$ cat src/rtl/key_sched_pkg.sv
// Shared definitions for the key schedule feeder: FSM states and default geometry.
package key_sched_pkg;

    localparam int KEY_W_DEF    = 12;
    localparam int NUM_KEYS_DEF = 4;
    localparam int WIN_LEN_DEF  = 5;

    typedef enum logic [1:0] {
        ST_EMPTY   = 2'd0,
        ST_LOADING = 2'd1,
        ST_ARMED   = 2'd2,
        ST_RUNNING = 2'd3
    } state_t;

endpackage

$ cat src/rtl/key_phase_counter.sv
// Free-running schedule phase counter (falling edge) and its key-window decode.
module key_phase_counter
    import key_sched_pkg::*;
#(
    parameter int NUM_KEYS = NUM_KEYS_DEF,
    parameter int WIN_LEN  = WIN_LEN_DEF
) (
    input  logic       clk,
    input  logic       rst,
    output logic [4:0] phase,
    output logic [1:0] window
);

    localparam int PERIOD = NUM_KEYS * WIN_LEN;

    logic [4:0] phase_reg;

    always_ff @(negedge clk or posedge rst) begin
        if (rst) begin
            phase_reg <= '0;
        end else if (phase_reg == 5'(PERIOD - 1)) begin
            phase_reg <= '0;
        end else begin
            phase_reg <= phase_reg + 5'd1;
        end
    end

    // Boundary compare chain instead of a divider on the phase path.
    always_comb begin
        window = '0;
        for (int w = 1; w < NUM_KEYS; w++) begin
            if (int'(phase_reg) >= w * WIN_LEN) begin
                window = 2'(w);
            end
        end
    end

    assign phase = phase_reg;

endmodule

$ cat src/rtl/key_schedule_feeder.sv
// Serially loads a key schedule, then drives one key per phase window to a downstream locked FSM.
module key_schedule_feeder
    import key_sched_pkg::*;
#(
    parameter int KEY_W    = KEY_W_DEF,
    parameter int NUM_KEYS = NUM_KEYS_DEF,
    parameter int WIN_LEN  = WIN_LEN_DEF
) (
    input  logic             clk,
    input  logic             rst,
    input  logic             clear,
    input  logic             load_valid,
    input  logic             load_bit,
    output logic             load_ready,
    input  logic             start,
    output logic [KEY_W-1:0] key_out,
    output logic [1:0]       window,
    output logic [4:0]       phase,
    output logic             armed,
    output logic             running
);

    localparam int TOTAL_BITS = KEY_W * NUM_KEYS;

    state_t                  state_reg;
    state_t                  state_next;
    logic [5:0]              count_reg;
    logic [TOTAL_BITS-1:0]   key_bits_reg;
    logic [KEY_W-1:0]        key_words [NUM_KEYS];
    logic                    accept;
    logic                    last_bit;

    key_phase_counter #(
        .NUM_KEYS (NUM_KEYS),
        .WIN_LEN  (WIN_LEN)
    ) u_phase (
        .clk    (clk),
        .rst    (rst),
        .phase  (phase),
        .window (window)
    );

    assign accept   = load_valid && load_ready;
    assign last_bit = (count_reg == 6'(TOTAL_BITS - 1));

    always_ff @(negedge clk or posedge rst) begin
        if (rst) begin
            state_reg <= ST_EMPTY;
        end else begin
            state_reg <= state_next;
        end
    end

    always_comb begin
        state_next = state_reg;
        case (state_reg)
            ST_EMPTY, ST_LOADING: begin
                if (accept) begin
                    state_next = last_bit ? ST_ARMED : ST_LOADING;
                end
            end
            ST_ARMED: begin
                if (start) begin
                    state_next = ST_RUNNING;
                end
            end
            default: state_next = state_reg;
        endcase
        if (clear) begin
            state_next = ST_EMPTY;
        end
    end

    always_comb begin
        load_ready = 1'b0;
        armed      = 1'b0;
        running    = 1'b0;
        case (state_reg)
            ST_EMPTY, ST_LOADING: load_ready = 1'b1;
            ST_ARMED:             armed      = 1'b1;
            ST_RUNNING: begin
                armed   = 1'b1;
                running = 1'b1;
            end
            default: ;
        endcase
    end

    // Bit n of the serial stream lands at flat position n, so key k bit 0 is its first bit.
    always_ff @(negedge clk or posedge rst) begin
        if (rst) begin
            count_reg    <= '0;
            key_bits_reg <= '0;
        end else if (clear) begin
            count_reg    <= '0;
            key_bits_reg <= '0;
        end else if (accept) begin
            key_bits_reg[count_reg] <= load_bit;
            if (!last_bit) begin
                count_reg <= count_reg + 6'd1;
            end
        end
    end

    generate
        for (genvar gi = 0; gi < NUM_KEYS; gi++) begin : g_key_words
            assign key_words[gi] = key_bits_reg[gi*KEY_W +: KEY_W];
        end
    endgenerate

    always_comb begin
        key_out = '0;
        if (state_reg == ST_RUNNING) begin
            key_out = key_words[window];
        end
    end

endmodule

$ cat config.mk
export PLATFORM = ihp-sg13g2
export DESIGN_NAME = key_schedule_feeder
export DESIGN_NICKNAME = d
export VERILOG_FILES = /design/src/rtl/key_sched_pkg.sv /design/src/rtl/key_phase_counter.sv /design/src/rtl/key_schedule_feeder.sv
export SDC_FILE = /design/constraint.sdc
export NUM_CORES = 1
export LEC_CHECK = 0
export BUFFER_PORTS_ARGS = -buffer_cell sg13g2_buf_2
export CORE_ASPECT_RATIO = 1.75
export CORE_MARGIN = 30
export CORE_UTILIZATION = 60
export CTS_CLUSTER_SIZE = 8
export DETAILED_ROUTE_END_ITERATION = 10
export PLACE_DENSITY = 0.82
export SLEW_MARGIN = 20
export SYNTH_ARGS = -nofsm -noshare
export SYNTH_HDL_FRONTEND = slang
export SYNTH_SLANG_ARGS = --single-unit
$ cat constraint.sdc
create_clock -name clk -period 2.4 [get_ports clk]
set_clock_uncertainty 0.15 [all_clocks]
set_input_delay 0.48 -clock clk [delete_from_list [all_inputs] [get_ports clk]]
set_output_delay 0.48 -clock clk [all_outputs]
set_load 0.02 [all_outputs]
==> results of run 1 <==
## synth_stat cells, drive strengths merged, types with 3 or more instances
| cell | number | area share (%) |
|---|---|---|
| a21oi | 75 | 11 |
| dfrbpq | 61 | 46 |
| o21ai | 42 | 5.9 |
| nand3 | 38 | 5.4 |
| buf | 37 | 6.7 |
| nand2b | 27 | 4.0 |
| nor3 | 24 | 4.0 |
| inv | 23 | 1.9 |
| nand2 | 20 | 2.4 |
| nor2 | 17 | 2.1 |
| a221oi | 13 | 2.9 |
| nand3b | 9 | 1.8 |
| nor2b | 9 | 1.3 |
| or2 | 7 | 1.0 |
| or3 | 5 | 0.99 |
| a21o | 3 | 0.59 |
## through the flow
step / util (%) / TNS (ns) / power [W]
2_1_floorplan: - / -5.939 / 0.001556
3_3_place_gp: 69.08 / -14.74 / 0.001596
3_5_place_dp: 69.15 / -16.21 / 0.001599
4_1_cts: 78.81 / -10.85 / 0.002510
5_1_grt: 80.78 / -12.80 / 0.002623
6_report: 80.78 / -11.17 / 0.002536
## power groups by stage
stage / clock [W] / combinational [W] / sequential, W
floorplan: 0.000110 / 0.0000526 / 0.00139
global placement: 0.000110 / 0.0000909 / 0.00140
detailed placement: 0.000110 / 0.0000936 / 0.00140
CTS: 0.00103 / 0.0000942 / 0.00139
global route: 0.00114 / 0.000103 / 0.00138
finish: 0.00106 / 0.0000957 / 0.00138
## kinds of logic after synthesis
| logic type | Yosys count |
|---|---|
| AOI/OAI and AO/OA | 134 |
| and+or+nand+nor | 160 |
| muxes | 1 |
| xor gates and xnor gates | 3 |
| DFF | 61 |
| buffers and inverters | 60 |
## final timing paths
check | slack, ns | from | end
hold / removal | 0.16 | key_bits_reg[19]$_DFFE_NP0P_ | key_bits_reg[19]$_DFFE_NP0P_
hold reg to reg | 0.16 | key_bits_reg[19]$_DFFE_NP0P_ | key_bits_reg[19]$_DFFE_NP0P_
setup / recovery | -0.75 | u_phase.phase[1]$_DFF_NP0_ | key_out[10]
min in group asynchronous | 1.45 | rst | key_bits_reg[30]$_DFFE_NP0P_
max in group asynchronous | 0.41 | rst | key_bits_reg[40]$_DFFE_NP0P_
setup reg to reg | 1.00 | count_reg[2]$_DFFE_NP0P_ | key_bits_reg[4]$_DFFE_NP0P_
## critical path, cell delays in order, from the launching register on
cell and delay [ns]:
dfrbpq_2 0.20, or2_2 0.15, and4_2 0.13, buf_8 0.09, a221oi_1 0.21, a21oi_2 0.09
buf_2 0.11
## timing repair
item / CTS / global route
setup buffers: 5 / 7
pin swaps: 5 / 7
gates resized for setup: 29 / 27
endpoints found under the setup margin: 22 / 22
## final cells by class
cell class,instances,area (um^2)
multi-input combinational,298,3077
sequential,61,3001
fill,373,2034
timing repair buffer,112,1588
clock buffer,17,391.9
clock inverter,64,348.4
inverter,22,141.5
## placed cells by master, fill, tap and decap left out
cell	count
or3_1	5
xnor2_1	2
buf_2	23
nand2_1	17
a21oi_1	59
a22oi_1	1
buf_4	21
nand3b_1	9
buf_8	52
o21ai_1	42
buf_1	33
a21oi_2	16
xor2_1	1
nor2_1	10
nand3_1	38
or2_1	6
inv_4	4
and4_2	1
or2_2	1
nand2_2	3
nor2_2	7
dfrbpq_1	54
nand4_1	1
and3_2	1
a21o_1	3
inv_1	82
nor3_2	18
a221oi_1	13
nand2b_1	25
dfrbpq_2	7
nor2b_1	9
and2_1	1
mux2_2	1
nor3_1	6
nand2b_2	2
## layer usage
| metal | up-vias | part of all wire (%) | routed length [um] | global-route usage [%] |
|---|---|---|---|---|
| Metal5 | - | 0.13 | 22 | 0 |
| Metal4 | 6 | 9.6 | 1576 | 0.5512 |
| Metal3 | 285 | 35 | 5738 | 9.826 |
| Metal2 | 1828 | 55 | 9121 | 24.09 |
| Metal1 | 1826 | - | - | - |
==> results.json, run 1 <==
{
  "status": "complete, but fails checks",
  "violations": "fanout limit, setup timing",
  "start_util_pct": 60.75,
  "worstMarginPinSlew_ns": 0.5607,
  "nets": 579,
  "critPathKind": "flop to output pin",
  "muxShareOfSynthArea_pct": 0.3105,
  "fp.coreArea_um2": 10580,
  "antenna_found_initial": 0,
  "synth_comb_area_leader": "simple AND/OR/NAND/NOR gates",
  "post-place-cells": 484,
  "cts.sinks": 61,
  "nWellTaps": 0,
  "ys_warn_count": 1,
  "area_growth_syn_to_layout_pct": 32.97,
  "seqPwrFrac_pct": 54.6,
  "via_per_inst": 6.873,
  "gr-usage-all-layers_pct": 8.160,
  "power.switching_w": 0.0005306,
  "hold_ws_ns": 0.1558,
  "synth_compound_area_share_pct": 20.21,
  "arrival_ns": 2.52,
  "place_hpwl_um": 11130,
  "h-tree-depth": 4,
  "path_clk_slew_ns": 0.03,
  "ys_ff_latch": 61,
  "grt.overflow.total": 0,
  "max-slew-margin-rel_pct": 77.64,
  "cp_max_fo": 7,
  "vias": 3945,
  "dpl_worst_slack_ns": -0.3873,
  "synthXorXnorAreaFrac_pct": 0.6774,
  "finalWorstSetupSlack_ns": -0.7473,
  "start_kind": "flop",
  "first_pass_iters": 5,
  "seq_area_frac_synth_pct": 46.49,
  "finalSetupViolCount": 22,
  "cts_buffers": 17,
  "synth-simple-area-share_pct": 23.62,
  "globalplace.congestion": 0.4926,
  "synth_nets": 425,
  "cp.required_ns": 1.77,
  "p_clk_share_pct": 41.6,
  "largest_reg_flops": 48,
  "comb_power_share_pct": 3.8,
  "power_density_nw_per_um2": 296.7,
  "hold_path_class": "flop to flop",
  "synth_ff_type": "dfrbpq_1",
  "portBuffers": 27,
  "ant_nets": 0,
  "postPlaceCellArea_um2": 7317,
  "vdd_drop_max_mv": 4.004,
  "yosysUniqueCellTypes": 32,
  "min_path_cells": 2,
  "r2r_cells": 4,
  "clk_path_buf_depth": 2,
  "ios": 28,
  "hold_buffers": 0,
  "dieArea_um2": 27220,
  "fp-row-count": 36,
  "maxSlewViolCount": 0,
  "grt_pass1_wl_um": 24930,
  "wl_um": 16460,
  "timing.max_cap.violations": 0,
  "syn_area_per_cell_um2": 15.34,
  "dieWidth_um": 138.2,
  "drc": 0,
  "die_h_um": 196.9,
  "instances_no_fill": 574,
  "grt_pass1_vias": 3570,
  "drive_gt1_share_pct": 27.35,
  "rsz0062_at_grt": "yes",
  "cts_root_buf": "buf_4",
  "p_leak_nw": 206.9,
  "worstSetupEndpointType": "output pin",
  "drv_fanout": 1,
  "num_antenna_cells": 0,
  "internal_power_w": 0.002005,
  "cts_tree": "built",
  "grt_max_degree": 17,
  "final_cell_area_um2": 8548,
  "hold_viol_final": 0,
  "post_drt_wl_per_cell_um": 28.67,
  "synth_cells": 419,
  "drt_iter0_markers": 440,
  "synth_area_um2": 6428,
  "p_sw_share_pct": 20.92,
  "clk_latency_ns": 0.33
}
(Power assumes the default switching activity.)
==> run 2, diff against run 1 <==
--- a/config.mk
+++ b/config.mk
@@ -7,11 +7,11 @@
 export LEC_CHECK = 0
 export BUFFER_PORTS_ARGS = -buffer_cell sg13g2_buf_2
 export CORE_ASPECT_RATIO = 1.75
-export CORE_MARGIN = 30
 export CORE_UTILIZATION = 60
 export CTS_CLUSTER_SIZE = 8
 export DETAILED_ROUTE_END_ITERATION = 10
 export PLACE_DENSITY = 0.82
+export SKIP_CTS_REPAIR_TIMING = 1
 export SLEW_MARGIN = 20
 export SYNTH_ARGS = -nofsm -noshare
 export SYNTH_HDL_FRONTEND = slang
==> results.json, run 2 (synthesized netlist as in run 1, its figures left out) <==
{
  "post_drt_wl_per_cell_um": 29.82,
  "clk_path_buf_depth": 2,
  "finalWorstSetupSlack_ns": -0.8035,
  "dpl_worst_slack_ns": -0.3665,
  "grt_pass1_vias": 3634,
  "p_total_w": 0.002561,
  "grt_pass1_wl_um": 24230,
  "dieWidth_um": 113.2,
  "hold_viol_final": 0,
  "start_util_pct": 62.49,
  "nets": 587,
  "vdd_drop_max_mv": 6.136,
  "vias": 4208,
  "cts_root_buf": "buf_4",
  "finalSetupViolCount": 24,
  "gr-usage-all-layers_pct": 11.48,
  "cts_buffers": 17,
  "cts_tree": "built",
  "cp_max_fo": 5,
  "crit_buf_inv": 4,
  "largest_reg_flops": 48,
  "portBuffers": 27,
  "postPlaceCellArea_um2": 7376,
  "first_pass_iters": 5,
  "area_growth_syn_to_layout_pct": 32.40,
  "p_leak_nw": 187.1,
  "drive_gt1_share_pct": 25.77,
  "via_per_inst": 7.230,
  "reg2reg_from": "count_reg[3]$_DFFE_NP0P_",
  "wl_um": 17350,
  "worstMarginPinSlew_ns": 0.5759,
  "drv_fanout": 1,
  "clk_latency_ns": 0.33,
  "tns_ns": -11.48,
  "cp.required_ns": 1.77,
  "rsz0062_at_grt": "yes",
  "worstSetupEndpointType": "output pin",
  "final_common_cell": "inv_1",
  "place_hpwl_um": 11100,
  "hold_path_class": "flop to flop",
  "fp.coreArea_um2": 10290,
  "final_cell_mix": "inv_1 (82), a21oi_1 (58), dfrbpq_1 (55)",
  "cts.sinks": 61,
  "num_antenna_cells": 0,
  "drc": 0,
  "max-slew-margin-rel_pct": 77.03,
  "drt_iter0_markers": 517,
  "final_cell_area_um2": 8511,
  "critPathKind": "flop to output pin",
  "ios": 28,
  "ant_nets": 0,
  "fp-row-count": 35,
  "cpMaxStageDelayCell": "dfrbpq_2",
  "dieArea_um2": 19470,
  "slowest_delay_ns": 0.21,
  "hold_ws_ns": 0.1553,
  "path_clk_slew_ns": 0.03,
  "status": "complete, but fails checks",
  "grt.overflow.total": 0,
  "path_cells": "buf_2 -> nand4_1 -> buf_2 -> buf_8 -> a21oi_2 -> a221oi_1 -> a21oi_2 -> buf_8",
  "arrival_ns": 2.57,
  "startpoint": "u_phase.phase[1]$_DFF_NP0_",
  "nWellTaps": 0,
  "grt_max_degree": 17,
  "h-tree-depth": 4,
  "power_density_nw_per_um2": 300.9,
  "crit_family": "buffers and inverters",
  "globalplace.congestion": 0.4808,
  "timing.max_cap.violations": 0,
  "maxSlewViolCount": 0,
  "die_h_um": 171.9,
  "start_kind": "flop",
  "min-delay-start": "key_bits_reg[16]$_DFFE_NP0P_",
  "violations": "fanout limit, setup timing",
  "antenna_found_initial": 0
}
## run 2: changes by cell type in the layout (fill, tap and decap cells not counted), sizes merged
cell and change:
buf +8
## run 2: where the power goes
group	internal (W)	switching, W
Clock	0.000587	0.000489
Combinational	0.0000374	0.0000641
Sequential	0.00138	0.00000346
Total	0.00200	0.000556
## run 2: final cells by class
type / instances / area [um^2]
sequential: 61 / 2999
inverter: 22 / 137.9
clock inverter: 64 / 348.4
timing repair buffer: 120 / 1548
multi-input combinational: 298 / 3086
clock buffer: 17 / 391.9
fill: 350 / 1776
## run 2: worst reg2reg max path, delay by kind of cell (launching register included)
family / cells / stage delay, ns
buffers and inverters: 1 / 0.18
DFF: 1 / 0.22
and+or+nand+nor: 3 / 0.83
AOI/OAI and AO/OA: 1 / 0.07
## run 2: metal layers
| layer | track usage [%] | up-vias | part of all wire [%] | wire [um] |
|---|---|---|---|---|
| Metal5 | 0 | - | 0.15 | 26 |
| Metal4 | 1.147 | 12 | 16 | 2737 |
| Metal3 | 13.91 | 413 | 34 | 5850 |
| Metal2 | 33.26 | 1936 | 50 | 8739 |
| Metal1 | - | 1847 | - | - |
## run 2: stage by stage
step / instances / util, %
2_1_floorplan: 419 / -
3_3_place_gp: 496 / 71.69
3_5_place_dp: 496 / 71.69
4_1_cts: 576 / 78.84
5_1_grt: 582 / 82.73
6_report: 582 / 82.73
## run 2: worst paths after layout
| kind | end | slack (ns) | cells past startpoint |
|---|---|---|---|
| min in group asynchronous | key_bits_reg[23]$_DFFE_NP0P_ | 1.44 | 2 |
| max | key_out[10] | -0.80 | 8 |
| max reg2reg | key_bits_reg[27]$_DFFE_NP0P_ | 0.83 | 5 |
| min | key_bits_reg[16]$_DFFE_NP0P_ | 0.16 | 2 |
| max in group asynchronous | key_bits_reg[26]$_DFFE_NP0P_ | 0.40 | 4 |
| min reg2reg | key_bits_reg[16]$_DFFE_NP0P_ | 0.16 | 2 |
